### src/rtl/bram_stream_writer_pkg.sv
// Shared constants for the port-A BRAM stream writer: geometry, FSM codes and
// the byte-lane convention (webyte bit i enables dia[8i+7:8i], lane 0 = first byte).
package bram_stream_writer_pkg;

  localparam int unsigned ADDR_W  = 13;
  localparam int unsigned DEPTH   = 8192;
  localparam int unsigned LANES   = 4;
  localparam int unsigned DATA_W  = 8 * LANES;
  localparam int unsigned LANE_W  = $clog2(LANES);
  localparam int unsigned COUNT_W = ADDR_W + 1;

  localparam logic [1:0] ST_IDLE  = 2'd0;
  localparam logic [1:0] ST_FILL  = 2'd1;
  localparam logic [1:0] ST_WRITE = 2'd2;
  localparam logic [1:0] ST_DONE  = 2'd3;

  function automatic logic [LANES-1:0] lane_bit(input logic [LANE_W-1:0] lane);
    lane_bit       = '0;
    lane_bit[lane] = 1'b1;
  endfunction

endpackage

### src/rtl/bram_stream_writer_if.sv
// Byte-stream input and BRAM port-A write bundles used by bram_stream_writer.
interface byte_stream_if;
  logic [7:0] s_data;
  logic       s_valid;
  logic       s_last;
  logic       s_ready;

  modport master (output s_data, output s_valid, output s_last, input  s_ready);
  modport slave  (input  s_data, input  s_valid, input  s_last, output s_ready);
endinterface

interface bram_port_a_if;
  import bram_stream_writer_pkg::*;

  logic [DATA_W-1:0] dia;
  logic [ADDR_W-1:0] addra;
  logic              cea;
  logic              wea;
  logic [LANES-1:0]  webyte;

  modport master (output dia, output addra, output cea, output wea, output webyte);
  modport slave  (input  dia, input  addra, input  cea, input  wea, input  webyte);
endinterface

### src/rtl/bram_stream_writer_byte_packer.sv
// Little-endian byte packer: collects bytes into a word with a per-lane fill mask.
module bram_byte_packer
  import bram_stream_writer_pkg::*;
(
  input  logic              clk25,
  input  logic              rst,
  input  logic              push,
  input  logic              clear,
  input  logic [7:0]        data,
  output logic [DATA_W-1:0] word,
  output logic [LANES-1:0]  mask,
  output logic              full
);

  logic [LANE_W-1:0] lane;

  // Unfilled lanes stay zero because clear wipes the whole word, not only the mask.
  always_ff @(posedge clk25 or posedge rst) begin
    if (rst) begin
      lane <= '0;
      word <= '0;
      mask <= '0;
    end else if (clear) begin
      lane <= '0;
      word <= '0;
      mask <= '0;
    end else if (push) begin
      for (int unsigned i = 0; i < LANES; i++) begin
        if (lane == LANE_W'(i)) word[8*i +: 8] <= data;
      end
      mask <= mask | lane_bit(lane);
      lane <= lane + LANE_W'(1);
    end
  end

  // High when the next pushed byte completes the word.
  assign full = (lane == LANE_W'(LANES - 1));

endmodule

### src/rtl/bram_stream_writer.sv
// Packs a byte stream into 32-bit words and writes them through BRAM port A,
// starting at a programmable word address and stopping at the top of memory.
module bram_stream_writer
  import bram_stream_writer_pkg::*;
(
  input  logic               clk25,
  input  logic               fpga_rst,
  input  logic               start,
  input  logic [ADDR_W-1:0]  start_addr,
  byte_stream_if.slave       s,
  bram_port_a_if.master      port_a,
  output logic               busy,
  output logic               done,
  output logic               overflow,
  output logic [COUNT_W-1:0] words_wr
);

  logic [1:0]        state;
  logic [ADDR_W-1:0] addr;
  logic [ADDR_W-1:0] addra_q;
  logic [DATA_W-1:0] dia_q;
  logic              last_seen;

  logic              push;
  logic              pk_clear;
  logic [DATA_W-1:0] pk_word;
  logic [LANES-1:0]  pk_mask;
  logic              pk_full;

  assign push     = (state == ST_FILL) && s.s_valid;
  assign pk_clear = ((state == ST_IDLE) && start) || (state == ST_WRITE);

  bram_byte_packer u_packer (
    .clk25 (clk25),
    .rst   (fpga_rst),
    .push  (push),
    .clear (pk_clear),
    .data  (s.s_data),
    .word  (pk_word),
    .mask  (pk_mask),
    .full  (pk_full)
  );

  always_ff @(posedge clk25 or posedge fpga_rst) begin
    if (fpga_rst) begin
      state     <= ST_IDLE;
      addr      <= '0;
      addra_q   <= '0;
      dia_q     <= '0;
      last_seen <= 1'b0;
      overflow  <= 1'b0;
      words_wr  <= '0;
    end else begin
      case (state)
        ST_IDLE: begin
          if (start) begin
            addr      <= start_addr;
            words_wr  <= '0;
            overflow  <= 1'b0;
            last_seen <= 1'b0;
            state     <= ST_FILL;
          end
        end
        ST_FILL: begin
          if (push && (pk_full || s.s_last)) begin
            last_seen <= s.s_last;
            state     <= ST_WRITE;
          end
        end
        ST_WRITE: begin
          dia_q    <= pk_word;
          addra_q  <= addr;
          words_wr <= words_wr + COUNT_W'(1);
          if (last_seen) begin
            state <= ST_DONE;
          end else if (addr == ADDR_W'(DEPTH - 1)) begin
            overflow <= 1'b1;
            state    <= ST_DONE;
          end else begin
            addr  <= addr + ADDR_W'(1);
            state <= ST_FILL;
          end
        end
        ST_DONE: state <= ST_IDLE;
        default: state <= ST_IDLE;
      endcase
    end
  end

  // Port-A data/address come straight from the packer during WRITE and are
  // held from shadow registers afterwards so the bus stays quiet between writes.
  assign s.s_ready     = (state == ST_FILL);
  assign port_a.cea    = (state == ST_WRITE);
  assign port_a.wea    = (state == ST_WRITE);
  assign port_a.webyte = (state == ST_WRITE) ? pk_mask : '0;
  assign port_a.dia    = (state == ST_WRITE) ? pk_word : dia_q;
  assign port_a.addra  = (state == ST_WRITE) ? addr    : addra_q;

  assign busy = (state != ST_IDLE);
  assign done = (state == ST_DONE);

endmodule

### src/flat_wrapper.sv
// flat-port wrapper written by rule: the top's interface ports become plain ports
module bram_stream_writer_flat import bram_stream_writer_pkg::*;
  (clk25, fpga_rst, start, start_addr, busy, done, overflow, words_wr, s_s_data, s_s_valid, s_s_last, s_s_ready, port_a_dia, port_a_addra, port_a_cea, port_a_wea, port_a_webyte);
  byte_stream_if s_i ();
  bram_port_a_if port_a_i ();
  input  logic clk25;
  input  logic fpga_rst;
  input  logic start;
  input  logic [ADDR_W-1:0] start_addr;
  output logic busy;
  output logic done;
  output logic overflow;
  output logic [COUNT_W-1:0] words_wr;
  input wire logic [$bits(s_i.s_data)-1:0] s_s_data;
  input wire logic [$bits(s_i.s_valid)-1:0] s_s_valid;
  input wire logic [$bits(s_i.s_last)-1:0] s_s_last;
  output wire logic [$bits(s_i.s_ready)-1:0] s_s_ready;
  output wire logic [$bits(port_a_i.dia)-1:0] port_a_dia;
  output wire logic [$bits(port_a_i.addra)-1:0] port_a_addra;
  output wire logic [$bits(port_a_i.cea)-1:0] port_a_cea;
  output wire logic [$bits(port_a_i.wea)-1:0] port_a_wea;
  output wire logic [$bits(port_a_i.webyte)-1:0] port_a_webyte;
  assign s_i.s_data = s_s_data;
  assign s_i.s_valid = s_s_valid;
  assign s_i.s_last = s_s_last;
  assign s_s_ready = s_i.s_ready;
  assign port_a_dia = port_a_i.dia;
  assign port_a_addra = port_a_i.addra;
  assign port_a_cea = port_a_i.cea;
  assign port_a_wea = port_a_i.wea;
  assign port_a_webyte = port_a_i.webyte;
  bram_stream_writer u_core (.clk25(clk25), .fpga_rst(fpga_rst), .start(start), .start_addr(start_addr), .s(s_i), .port_a(port_a_i), .busy(busy), .done(done), .overflow(overflow), .words_wr(words_wr));
endmodule
### config.mk
export PLATFORM = ihp-sg13g2
export DESIGN_NAME = bram_stream_writer_flat
export DESIGN_NICKNAME = d
export VERILOG_FILES = /design/src/rtl/bram_stream_writer_pkg.sv /design/src/rtl/bram_stream_writer_if.sv /design/src/rtl/bram_stream_writer_byte_packer.sv /design/src/rtl/bram_stream_writer.sv /design/src/flat_wrapper.sv
export SDC_FILE = /design/constraint.sdc
export NUM_CORES = 1
export LEC_CHECK = 0
export ABC_AREA = 1
export BUFFER_PORTS_ARGS = -buffer_cell sg13g2_buf_2
export CORE_UTILIZATION = 56
export DETAILED_ROUTE_END_ITERATION = 6
export GPL_TIMING_DRIVEN = 0
export HOLD_SLACK_MARGIN = 0.12
export PLACE_DENSITY_LB_ADDON = 0.25
export SKIP_LAST_GASP = 1
export SLEW_MARGIN = 30
export SYNTH_ARGS = -nofsm -noshare
export SYNTH_HDL_FRONTEND = slang
export SYNTH_HIERARCHICAL = 1
export SYNTH_SLANG_ARGS = --single-unit
### constraint.sdc
create_clock -name clk25 -period 2.3 [get_ports clk25]
set_input_delay 0.23 -clock clk25 [delete_from_list [all_inputs] [get_ports clk25]]
set_output_delay 0.23 -clock clk25 [all_outputs]
set_load 0.1 [all_outputs]
After elaboration in Yosys (flattened, before gate mapping)
Index checks and enable logic that the tools add are counted.
W data, S select, Z words.
- register bits: 114
- input port bits: 26
- add/subtract/negate cells: 3
- $lt $le $gt $ge: 2
- equal/unequal tests: 12
- multiplexer cells: 32
- bitwise operators: 1
- reductions and logical operators: 25
- operators by type and width (operator ; number):
    $mux W32 ; 3
    $mux W13 ; 4
    $mux W8 ; 4
    $pmux W14 S2 ; 1
    $pmux W13 S2 ; 1
    $reduce_bool A2 Y1 ; 8
    $add A14 B1 Y14 const B ; 1
    $mux W14 ; 1
    $add A13 B1 Y13 const B ; 1
    $eq A13 B13 Y1 const B ; 1
    $mux W2 ; 6
    $mux W4 ; 3
    $reduce_and A2 Y1 ; 6
    $eq A2 B2 Y1 const B ; 4
    $pmux W2 S4 ; 1
    $reduce_and A4 Y1 ; 2
    $ne A2 B2 Y1 const B ; 3
    $mux W1 ; 5
    $eq A2 B1 Y1 const B ; 2
    $logic_and A1 B1 Y1 ; 4
    $logic_not A2 Y1 ; 2
    $ne A2 B1 Y1 const B ; 2
    $or A4 B4 Y4 ; 1
    $pmux W1 S2 ; 2
    6 further kinds ; 7

Longest topological paths before layout
Gate-level depths: netlist of run 1.
- depth after elaboration: 7
- depth in mapped cells: 14
- depth with buffers taken out: 14

Cells and area by module
Netlist of run 1, hierarchy kept.
- modules (own cells, without submodules) (module ; instances ; cells an instance ; area an instance (µm²)):
    bram_stream_writer ; 1 ; 346 ; 6355.8
    bram_byte_packer ; 1 ; 178 ; 3180.6

Worst setup path before layout of run 1
Ideal clock, no wire load.
- path kind: reg2reg
- start point: reg u_core.state[1]
- end point: reg u_core.addra_q[11]
- setup time: 333 ps
- arrival time: 1705 ps
- required time: 1967 ps
- path slack: 262 ps
- stages on the path, launching flop included: 7
- buffers on the path: 2
- path through: dfrbpq_1 -> inv_1 -> nor2_2 -> buf_1 -> buf_1 -> nor2_1 -> a21oi_1
- longest elaborated chain between the ends: 2
- RTL lines (what ; line ; source):
    start, declared ; bram_stream_writer.sv:18 ; logic [1:0] state;
    start signal, assigned ; bram_stream_writer.sv:46 ; state <= ST_IDLE;
    start signal, assigned ; bram_stream_writer.sv:61 ; state <= ST_FILL;
    start signal, assigned ; bram_stream_writer.sv:67 ; state <= ST_WRITE;
    $eq A2 B2 Y1 ; -- ;
    net port_a_cea ; flat_wrapper.sv:20 ; output wire logic [$bits(port_a_i.cea)-1:0] port_a_cea;
    $mux W13 ; -- ;
    net port_a_addra[11] ; flat_wrapper.sv:19 ; output wire logic [$bits(port_a_i.addra)-1:0] port_a_addra;
    end signal, assigned ; bram_stream_writer.sv:72 ; addra_q <= addr;
    end, declared ; bram_stream_writer.sv:20 ; logic [ADDR_W-1:0] addra_q;
The timed path passes the listed nets, and every way through them passes these cells.
A chain may end at the register's enable or synchronous reset.

Worst setup path in the final report of run 1
- start point: reg u_core.addr[0]
- end point: reg u_core.addr[3]
- longest elaborated chain between the ends: 4
- elaborated cells on any way between the ends: 7
- those cells by class: add/sub (1); eq/ne (2); mux (3); reduce/logical (1)
- RTL lines (what ; line ; source):
    start, declared ; bram_stream_writer.sv:19 ; logic [ADDR_W-1:0] addr;
    start signal, assigned ; bram_stream_writer.sv:57 ; addr <= start_addr;
    start signal, assigned ; bram_stream_writer.sv:80 ; addr <= addr + ADDR_W'(1);
    $add A13 B1 Y13 ; bram_stream_writer.sv:80 ;
    $mux W13 ; bram_stream_writer.sv:76 ; end else if (addr == ADDR_W'(DEPTH - 1)) begin
    $mux W13 ; bram_stream_writer.sv:74 ; if (last_seen) begin
    $pmux W13 S2 ; bram_stream_writer.sv:54 ; case (state)
Parallel ways exist; a longest one is shown, timed or not. The select of a mux whose other input is x is not followed.

==> summary by stage, run 1 <==
Outcome
The flow ran to the end, but the final reports show violations. The final reports fail on fanout limit.

Drt
For this block, the routed nets add up to roughly 19000 um of wire. After the first detailed-routing iteration, the DRC count stood at slightly below 300. The detailed-route DRC error count is 0. Detailed routing inserted a total of around 4.4k vias. Dividing the detail-routed wire length by the instance count gives between 20 and 30 um. The total iterations of the first detailed-routing run is 4. The number of routed nets with antenna violations is 0. After detailed routing, the number of vias per cell comes to 5.85.

Die
The die is roughly 170 um tall. The initial core utilization is between 50% and 60%. After floorplanning, the core was sized to cover between 15000 and 20000 um^2. The die covers 27400 um^2. In this run the count of I/O pins placed on the die edge is 95. The floorplan has 34 rows. The number of tap instances is 0. The die width is about 170 um.

Cells and area
Counting the fill cells in the layout gives between 700 and 800. The area growth from synthesis to layout is 26.1%. After the last flow step, the layout net total stands at around 760. The number of antenna diodes in the final layout is 0. Cells with a size suffix above 1 make up 28.7% of the layout. At the end of the flow the core is filled with cells to between 70% and 80%.

The final cell count without fillers is 748.

Clocking
The number of clock buffers added by TritonCTS is slightly below 50. The maximum clock path buffer count is 3. The H-tree was split into 5 levels. The buffer cell driving the clock tree root is sg13g2_buf_4.

The clock latency of the later-clocked register in the worst-skew pair is between 0.4 and 0.5 ns. The clock input transition at the sequential cells of the worst setup and hold paths is 0.04 ns. The number of sinks handled by clock tree synthesis is about 110. The clock tree from TritonCTS is done.

Synth
Ranked by total cell area, the synthesized netlist is headed by sg13g2_dfrbpq_1 (59%), sg13g2_mux2_1 (7.0%), sg13g2_nand2_1 (6.4%). The library cell occupying the most area in the post-synthesis netlist is sg13g2_dfrbpq_1. After synthesis, the largest area contributor takes up around three fifths of total cell area. The synthesized area per cell is around 18 um^2. The number of distinct library cell variants in the gate-level netlist after synthesis is 29. The net count after synthesis is 550.

Synthesis inferred ~110 register bits. The synthesized instance count is between 500 and 600. During synthesis, Yosys emitted a total of 5 warnings.

For this run, the register share of the synthesized area comes to about three fifths. After synthesis the cells add up to about 9500 um^2.

Critical path
Data on the critical path arrives at its endpoint at approximately 2.4 ns. The required time at the endpoint of the critical path is 2.60 ns. Along the worst path, the maximum fanout reaches 8. STA classifies the critical path endpoint as a flop. The worst setup path is launched from a flop. The critical path in this run is classified as reg2reg.

Placement
The count of buffers added on input and output ports is 94. The number of placed cells counting well taps is 660. The worst-case setup slack after placement is 0.162 ns. Routability-driven placement finished with a final weighted congestion of 0.497. The HPWL after detailed placement is 14400 um.

STA
The max-fanout violation count is 1. Setup repair after global routing left no endpoint under its margin. The final-report max-slew violation count is 0. The count of endpoints failing setup in the final report is 0.

The actual transition at the worst max-transition pin is approximately 0.31 ns. Between clock sinks in the finished design, the worst skew comes to between 0.006 and 0.007 ns. Measured against its own limit, the worst slew margin works out to between 80% and 90%. The post-layout worst setup margin is around 0.19 ns. The final critical path time including I/O delays and setup is ~2.1 ns. The count of endpoints failing hold in the final timing report is 0. Based on the critical path, the design can be clocked at up to 473 MHz. The final worst-path cycle share is 91.9%.

GRT
The wire length of the first global-routing pass is roughly 30000 um. Global routing finished with a remaining overflow of 0. The pin count of the biggest net entering global routing is 17.

The initial antenna violation count is 0. The number of global-route vias before repair is roughly 4.5k. The global-route usage over all layers is about 9.8%.

Pwr
In this run the power density over the cells is between 600 and 700 nW/um^2. In this run the static leakage power is approximately 0.38 uW. IR analysis of the VDD net gives a maximum drop of between 15 and 20 mV.

Job
The number of max-capacitance violations reported is 0.

Min path
The type of the most critical hold path is in2reg.
[layout by cell type (no fill, tap or decap)]
master	instances
sg13g2_and2_1	2
sg13g2_nand4_1	5
sg13g2_nand3_1	59
sg13g2_nor2b_2	5
sg13g2_buf_8	21
sg13g2_dlygate4sd3_1	23
sg13g2_buf_1	50
sg13g2_a21oi_2	2
sg13g2_o21ai_1	15
sg13g2_a21oi_1	24
sg13g2_nor3_2	2
sg13g2_nor4_1	2
sg13g2_xnor2_1	3
sg13g2_nand2b_1	1
sg13g2_nor2_2	2
sg13g2_nor3_1	11
sg13g2_a221oi_1	1
sg13g2_buf_2	99
sg13g2_inv_4	3
sg13g2_inv_2	1
sg13g2_and3_1	1
sg13g2_nand2_2	39
sg13g2_nor2b_1	7
sg13g2_mux2_1	37
sg13g2_nor2_1	32
sg13g2_nand2_1	84
sg13g2_inv_8	3
sg13g2_dfrbpq_1	114
sg13g2_nand3b_1	2
sg13g2_inv_1	60
sg13g2_buf_4	38
[sequential cells by signal, indices dropped and copies added (netlist names)]
register              count
u_core/last_seen          1
u_core/words_wr          14
u_core/addr              13
u_core/u_packer/lane      2
u_core/u_packer/mask      4
u_core/addra_q           13
u_core/overflow           1
u_core/dia_q             32
u_core/u_packer/word     32
u_core/state              2
[cell families after synthesis]
logic type             Yosys count  synth area share [%]
buffers and inverters           74                  6.45
XOR/XNOR                         3                 0.457
AO/OA/AOI/OAI                   42                  4.17
flip-flops                     114                  58.6
multiplexers                    37                  7.04
AND/OR/NAND/NOR                254                  23.3
[per-layer routing]
metal	part of all wire [%]	GRT usage, %	wire (um)	vias to the layer above
Metal3	42	14.7	8120	82
Metal2	55	25.7	10600	2034
Metal5	0	0	0	-
Metal4	2.5	0.135	485	0
Metal1	-	-	-	2260
[path summary, 6_finish.rpt]
check	startpoint	to	slack, ns	depth (start not counted)
max	u_core/addr[0]	u_core/addr[3]	0.19	13
min	s_s_data[5]	u_core/u_packer/word[21]	0.14	4
max reg2reg	u_core/addr[0]	u_core/addr[3]	0.19	13
min reg2reg	u_core/addr[4]	u_core/addr[4]	0.29	2
max in group asynchronous	fpga_rst	u_core/words_wr[5]	1.47	5
min in group asynchronous	fpga_rst	u_core/u_packer/word[3]	0.17	3
[final cells by class]
class | instances | area, um^2 | area share [%]
sequential | 114 | 5580 | 46.4
multi-input combinational | 336 | 3340 | 27.7
timing repair buffer | 161 | 1560 | 12.9
clock buffer | 49 | 856 | 7.12
inverter | 53 | 345 | 2.87
buffer | 21 | 270 | 2.25
clock inverter | 14 | 76.2 | 0.634
[critical path: stages (launching register included)]
cell and delay, ns:
sg13g2_dfrbpq_1 0.25, sg13g2_nand3_1 0.22, sg13g2_nor3_2 0.21, sg13g2_nand4_1 0.16
sg13g2_buf_2 0.12, sg13g2_nor3_2 0.13, sg13g2_nand4_1 0.22, sg13g2_nand2_2 0.08
sg13g2_nand2_2 0.08, sg13g2_nand2_2 0.07, sg13g2_buf_8 0.09, sg13g2_buf_1 0.23
sg13g2_nand2_2 0.09, sg13g2_nand2_2 0.04
[what timing repair did]
action,4_1_cts,5_1_grt
setup buffers,0,2
cloned,0,0
gates resized for setup,3,1
setup endpoints to repair,24,35
hold endpoints to repair,38,0
pin swaps,0,1
hold buffers,23,0
[per-stage QoR]
| stage | setup TNS, ns | area, um^2 | total power (uW) | hold slack, ns |
|---|---|---|---|---|
| 6_report | 0 | 12000 | 8400 | 0.139 |
| 5_1_grt | 0 | 12000 | 8750 | 0.126 |
| 4_1_cts | 0 | 12000 | 8420 | 0.128 |
| 3_5_place_dp | 0 | 10700 | 6740 | 0.283 |
| 3_3_place_gp | -0.520 | 10400 | 6600 | 0.278 |
| 2_1_floorplan | 0 | 9540 | 6040 | 0.269 |
[synth_stat cells (all sizes together)]
cell type	number
nand2b	1
a21oi	26
nand4	5
nand3	59
mux2	37
inv	53
dfrbpq	114
nor3	13
and3	1
xnor2	3
nand2	123
buf	21
nor2b	12
nor2	34
a221oi	1
nand3b	2
and2	2
nor4	2
o21ai	15
[where the power goes]
part	internal (uW)	switching [uW]	total (uW)
clock network	1050	612	1660
registers	3490	215	3710
logic	835	2190	3030
total	5380	3020	8400
(Power assumes the default switching activity.)
==> run 2, diff against run 1 <==
- ABC_AREA: 1 -> not set
==> run 2 against run 1 <==
Net effect:
- register-to-register slack better by 0.25 ns
- clock skew hardly changed
- design area hardly changed
- critical endpoint is now port_a_addra[9]
- power is 2.8% lower
- clock power hardly changed
- fmax is 0.30% higher
- via count is 0.85% higher
- the flow still finishes with violations (fanout limit)
- die area is 0.51% higher
- critical path type is now reg2out
- first-iteration DRC count is 14% lower
- worst setup slack better by 0.0063 ns
==> summary by stage, run 2 <==
Outcome
The run finished, with violations left. The checks that failed: fanout limit.

Synth
The commonest cells after synthesis are sg13g2_dfrbpq_1 (114), sg13g2_mux2_1 (65), sg13g2_nand2_1 (46). sg13g2_dfrbpq_1 takes more of the synthesized area than any other cell. The combined area of all synthesized cells is between 9000 and 10000 um^2.

The synthesized area per cell is a little under 20 um^2. The most used flip-flop cell after synthesis is sg13g2_dfrbpq_1. For this run, the number of Yosys warnings is 5. The synthesized design devotes to its leading area cell type 58.2% of total area.

Synthesis instantiated 31 different standard cells from the library. The sequential-to-total area share from yosys stat is 58.2%. The number of nets in the synthesized netlist is 520. The leading cell type by number of instances after synthesis is sg13g2_dfrbpq_1.

By area the synthesized netlist is led by sg13g2_dfrbpq_1 (58%), sg13g2_mux2_1 (12%), sg13g2_nand2_1 (3.5%). In this run, synthesis produced a sequential element count of between 100 and 150. The cell count after synthesis came out at roughly 490.

STA
The max-fanout violation count is 1. The smallest clock period supported by the final layout is computed as approximately 2.1 ns. For this run, the top clock speed supported by timing is approximately 470 MHz. Setup repair after global routing left no endpoint under its margin.

At the pin with the least slew margin, the transition time is about 0.33 ns. On the final layout, the worst clock skew is around 0.0063 ns. The final worst-path cycle share is 91.7%. The final-report max-slew violation count is 0. Setup violations remaining at the end of the flow were counted as 0. The count of endpoints failing hold in the final timing report came to 0.

Final hold analysis gives a worst-case slack of roughly 0.15 ns. The normalized max-slew margin is 86.9%.

Cells and area
Cells with a size suffix above 1 make up between 20 and 25% of the layout. The area taken by multi-input logic gates is between 3000 and 4000 um^2. In the layout the commonest cells are sg13g2_dfrbpq_1 (114), sg13g2_buf_2 (103), sg13g2_mux2_1 (65). The largest registers in the layout are u_core/dia_q: 32 flops, u_core/u_packer/word: 32 flops, u_core/words_wr: 14 flops. The number of inserted diodes is 0. For this run, the post-layout net count is 725. The filler cell count is 739. Compared with the post-synthesis result, the final layout area differs by 25.4%. In the final layout, flip-flops and latches occupy about 5600 um^2. The most common library cell in the layout ignoring fill and taps is sg13g2_dfrbpq_1.

Die
The die is between 150 and 200 um tall. The top-level I/O count is 95. The number of standard-cell rows in the floorplan is 34. The initial core utilization is approximately 57%. The floorplan step set the die width to 166 um. The die footprint is about 28000 um^2. The design received a total of 0 well taps at floorplan. The core area is ~17000 um^2.

Drt
The final routed wire length divided by cell count is approximately 28 um. The total vias in the final route is between 4k and 5k. The number of vias per cell after detailed routing is 6.21. The total iterations of the first detailed-routing run is 5. In the routed design, unresolved DRC markers number 0.

The final layout contains routed wiring with a total length of 20100 um. The count of routing violations after the opening detailed-route iteration is ~250. The number of routed nets with antenna violations is 0.

Critical path
Broken down by cell family, the worst path's largest delay share belongs to buffers and inverters. The dominant cell type by count on the critical path is sg13g2_buf_2. Data arrives at the worst endpoint at 1.88 ns. In this run the critical register-to-register path is launched from u_core/state[1]. Along the worst path, the maximum fanout reaches 8.

In this run the worst setup path begins at u_core/state[0]. The worst reg2reg path endpoint is u_core/u_packer/word[24]. The signal on the critical path passes through nand2b_1, buf_4, buf_2, buf_1, buf_2, buf_2, mux2_1, buf_2.

Together, buffers and inverters on the worst path number 6. The cell type of the slowest stage on the worst timing path is sg13g2_dfrbpq_1. The startpoint type of the worst setup path is a flop. STA classifies the critical path endpoint as an output pin.

The critical path in this run is classified as reg2out. The worst setup slack for register-to-register paths is about 0.44 ns. The required time at the endpoint of the critical path is 2.07 ns. The largest single stage delay on the critical path is 0.24 ns. The destination of the critical timing path is port_a_addra[9]. Measured in cells, the most critical reg-to-reg path has a length of 12. The number of cells on the critical path is 8.

GRT
The wire length of the first global-routing pass is 31900 um. Entering global routing, the biggest net connects 17 pins. The global-route usage over all layers is between 10% and 20%. The initial antenna violation count is 0. The remaining global-route overflow is 0. The number of global-route vias before repair was approximately 4.6k.

Placement
The port buffer count is 94. The congestion estimate from routability-driven global placement came to ~0.52. The HPWL after detailed placement is between 10000 and 15000 um.

Clocking
The number of buffers inserted during clock tree synthesis is 49. The clock latency of the later-clocked register in the worst-skew pair is 0.42 ns. The H-tree was split into 5 levels. The clock passes through at most 3 buffers. TritonCTS built the clock tree.

Clock-pin slew was measured on the worst setup and hold paths at 0.04 ns. Once the clock tree was built, the setup fixing pass inserted 0 buffers. For this design, the sink count on the clock tree is around 110. CTS placed an instance of sg13g2_buf_4 at the clock tree root.

Pwr
The largest vdd supply drop is 9.69 mV. For this design the static power due to leakage is around 0.38 uW. The total power of the final layout is just over 8000 uW. The cell area power density is 678 nW/um^2.

Min path
The min-delay analysis places its worst path in the category in2reg. The cell depth of the worst min-delay path is 5.

Job
The number of max-capacitance violations reported is 0.
==> run 2: worst min path at each step <==
stage / to / start / slack, ns
finish: u_core/addr[0] / start / 0.15
global route: u_core/addr[0] / start / 0.15
CTS: u_core/state[0] / s_s_valid / 0.12
detailed placement: u_core/u_packer/mask[0] / u_core/u_packer/mask[0] / 0.28
global placement: u_core/u_packer/mask[2] / u_core/u_packer/mask[2] / 0.28
floorplan: u_core/u_packer/mask[0] / u_core/u_packer/mask[0] / 0.27
==> run 2: logic make-up (layout without fill, tap and decap cells) <==
family	count (synthesis)	in the layout	share of synthesized area, %
AND/OR/NAND/NOR	176	176	16.5
AO/OA/AOI/OAI	82	82	8.43
multiplexers	65	65	12.3
XOR/XNOR	1	1	0.151
buffers and inverters	56	273	4.44
flip-flops	114	114	58.2
==> run 2: through the flow <==
stage / instances / setup slack, ns / setup TNS (ns) / area (um^2) / util (%)
after floorplan: 494 / 0.236 / 0 / 9600 / -
after global placement: 588 / -0.0103 / -0.200 / 10500 / 62.3
after detailed placement: 625 / 0.461 / 0 / 10700 / 63.9
after CTS: 710 / 0.121 / 0 / 12000 / 71.6
after global routing: 711 / 0.0424 / 0 / 12000 / 71.7
final: 711 / 0.192 / 0 / 12000 / 71.7
==> run 2: power by group <==
part           switching [uW]  internal (uW)
combinational            1950            790
sequential                235           3510
clock                     627           1050
==> run 2: repair_timing <==
item | in CTS | in global routing
hold buffers | 22 | 1
resized for setup | 0 | 2
setup endpoints to repair | 0 | 5
endpoints found under the hold margin | 29 | 1
==> run 2: metal layers <==
metal	part of all wire [%]	GRT usage, %	wire length [um]
Metal5	0	0	0
Metal4	3.8	0.148	759
Metal3	42	14.8	8450
Metal2	54	26.9	10900
==> run 2: layout make-up <==
| class | instances | share of cell area [%] |
|---|---|---|
| Clock inverter | 14 | 0.633 |
| Timing Repair Buffer | 154 | 12.5 |
| Inverter | 29 | 1.33 |
| Sequential cell | 114 | 46.4 |
| Buffer | 27 | 2.22 |
| Multi-Input combinational cell | 324 | 29.8 |
| Clock buffer | 49 | 7.12 |
==> run 2: worst min-delay path, delay by kind of cell <==
family / cells / cell delay (ns)
compound gates: 3 / 0.18
buf+inv: 1 / 0.07
simple gates: 1 / 0.05
==> run 3, diff against run 2 <==
==> constraint.sdc (replaced) <==
create_clock -name clk25 -period 2.3 [get_ports clk25]
set_input_delay 0.575 -clock clk25 [delete_from_list [all_inputs] [get_ports clk25]]
set_output_delay 0.575 -clock clk25 [all_outputs]
set_load 0.1 [all_outputs]
==> run 3 against run 2 <==
Net effect:
- the run still ends with fanout limit unresolved
- worst setup slack worse by 0.091 ns
- combinational power up 2%
- via count down 2.4%
- largest power group unchanged
- highest routed layer unchanged
==> summary by stage, run 3 (synthesized netlist as in run 2, its figures left out) <==
Critical path
STA classifies the critical path startpoint as a flop. The largest stage delay on the critical path is 0.19 ns. Together, buffers and inverters on the worst path number 6. The worst register-to-register path begins at u_core/state[1]. The worst setup slack for register-to-register paths is about 0.44 ns.

The depth of the worst register-to-register path is 12. The required time at the endpoint of the critical path is roughly 1.7 ns. The critical path in this run is classified as reg2out. The critical path capture point type is an output pin. The critical path goes through buf_8, nand2b_1, buf_4, inv_2, buf_1, buf_4, nand2_1, o21ai_1, buf_8. The critical path launch point is u_core/state[1]. The largest fanout on the critical path is 8. The cell type of the slowest stage on the worst timing path is sg13g2_dfrbpq_1. The worst reg2reg path endpoint is u_core/u_packer/word[24]. The kind of cell with the highest combined delay along the critical path is buffers and inverters. For the worst setup path, the data arrival time is between 1.5 and 2 ns.

Clocking
The number of sinks handled by clock tree synthesis is roughly 110. The clock tree synthesis step divided the H-tree into 5 levels. The number of buffers inserted during clock tree synthesis is between 40 and 50. The clock reaches the later pin of the worst-skew pair after ~0.42 ns.

Once the clock tree was built, the setup fixing pass inserted 0 buffers. The clock tree from TritonCTS is done. The buffer cell driving the clock tree root is sg13g2_buf_4.

The maximum clock path buffer count is 3. After clock tree synthesis, the clock-pin slew on the worst setup and hold paths is about 0.040 ns. The post-cts repair resize count is 11. The cts-stage hold buffer count is 0.

GRT
Global routing used a little over a quarter of the available Metal2 tracks. Global routing used 14.8% of the available Metal3 tracks. The global routing usage on Metal4 is 0.197%. The number of global-route vias before repair is about 4.5k. The wire length of the first global-routing pass is between 30000 and 40000 um.

The initial antenna violation count was 0. Entering global routing, the biggest net connects 17 pins. The layer flagged by global routing as most heavily used is Metal2. Global routing finished with a remaining overflow of 0. The global-route usage over all layers is about a tenth.

STA
The count of endpoints failing setup in the final report is 0. Dividing the final minimum period by the clock period gives around 96%. The final-report max-slew violation count was 0. Across all hold checks on the routed design, the worst slack comes to 0.291 ns.

Based on the critical path, the design can be clocked at up to approximately 450 MHz. Summed over all failing endpoints, the final setup total negative slack is 0 ns. The normalized max-slew margin is approximately 88%. At the pin with the least slew margin, the transition time is 0.297 ns. The post-layout worst setup margin is about 0.1 ns. Setup repair after global routing could not meet its margin everywhere.

The count of endpoints failing hold in the final timing report is 0. The max-fanout violation count came to 1. The final critical path time including I/O delays and setup is approximately 2.2 ns.

The clock arrives with a little over 0.007 ns of skew.

Cells and area
The net count of the finished layout is 702. The utilization after layout is a little over two thirds. The fraction of layout cells with a size suffix above 1 is between 20% and 30%.

The largest registers in the layout are u_core/dia_q: 32 flops, u_core/u_packer/word: 32 flops, u_core/words_wr: 14 flops. The most common library cell in the layout ignoring fill and taps is sg13g2_dfrbpq_1. Leaving out fill and tap cells, the most frequent cells in the layout are sg13g2_dfrbpq_1 (113), sg13g2_buf_2 (98), sg13g2_mux2_1 (65). From synthesis to final layout, the design area changed by 22.8%. The number of inserted diodes is 0.

Placement
Prior to clock tree synthesis, the placed netlist has a worst setup slack of ~0.12 ns. Routability-driven placement finished with a final weighted congestion of between 0.5 and 0.6. The port buffer count is between 90 and 100.

The HPWL after detailed placement is between 10000 and 15000 um.

Drt
The count of routing violations after the opening detailed-route iteration is roughly 230. The final routed wire length divided by cell count is 28.6 um. For this block, the via count after detailed routing is around 4.3k. The total wirelength of the detailed-routed design is between 15000 and 20000 um. The detailed-route DRC error count is 0.

The total iterations of the first detailed-routing run is 4. Dividing the detail-routed via count by the number of cells gives around 6.3. The count of nets left with antenna violations once routing finished came out at 0.

Die
After floorplanning, the core was sized to cover between 15000 and 20000 um^2. In this run the count of I/O pins placed on the die edge is 95. The die covers ~28000 um^2. From bottom edge to top edge, the die measures ~170 um. The number of standard-cell rows in the floorplan is 34. The die is between 150 and 200 um wide. The number of tap instances is 0. Once the floorplan was initialized, standard cells occupied between 50% and 60% of the core.

Outcome
The flow ran to the end, but the final reports show violations. The final reports fail on fanout limit.

Job
Across the run, the number of max-cap violations was 0.

Min path
The critical hold path startpoint is u_core/u_packer/mask[0]. The capture endpoint of the worst hold path is u_core/u_packer/mask[0]. The worst hold path belongs to the class reg2reg. The worst hold path was traced through 2 stages.

Pwr
Summed over all cells, the static leakage comes to between 0.3 and 0.4 uW. IR analysis of the VDD net gives a maximum drop of approximately 6.7 mV. Power spread over the standard cell area amounts to 698 nW/um^2.
## run 3: changes by cell type in the layout (fill, tap and decap cells not counted), sizes merged
cell	change
dlygate4sd3	-23
## run 3: worst max-delay path by stage
stage / end / slack (ns) / cells after the start
after global placement: u_core/words_wr[3] / -0.36 / 2
final: port_a_addra[0] / 0.10 / 9
after detailed placement: u_core/u_packer/word[30] / 0.12 / 12
after global routing: port_a_addra[0] / -0.06 / 9
after CTS: port_a_dia[3] / 0.008 / 6
after floorplan: port_a_addra[0] / 0.02 / 6
## run 3: per-stage QoR
step / total power, uW / instance area (um^2) / cells
3_3_place_gp: 6370 / 10500 / 588
6_report: 8220 / 11800 / 688
4_1_cts: 8180 / 11700 / 688
2_1_floorplan: 5840 / 9600 / 494
3_5_place_dp: 6460 / 10700 / 625
5_1_grt: 8540 / 11800 / 688
## run 3: final cells by class
type | count | area [um^2]
buffer | 27 | 267
clock buffer | 49 | 856
clock inverter | 14 | 76.2
fill | 763 | 4990
inverter | 29 | 160
multi-input combinational | 324 | 3590
sequential | 114 | 5590
timing repair buffer | 131 | 1250
## run 3: power by group
part | internal, uW | switching, uW | total, uW
Sequential | 3510 | 232 | 3740
Clock | 1050 | 626 | 1680
Combinational | 848 | 1950 | 2800
Total | 5410 | 2810 | 8220
## run 3: per-layer routing
metal	vias up	wire (um)
Metal3	122	8320
Metal1	2176	-
Metal2	2009	10500
Metal5	-	0
Metal4	0	817
## run 3: worst min-delay path: cells and delay by family (launching register included)
| family | cells | cell delay [ns] |
|---|---|---|
| flip-flops | 1 | 0.18 |
| AO/OA/AOI/OAI | 1 | 0.05 |
| buffers and inverters | 1 | 0.03 |
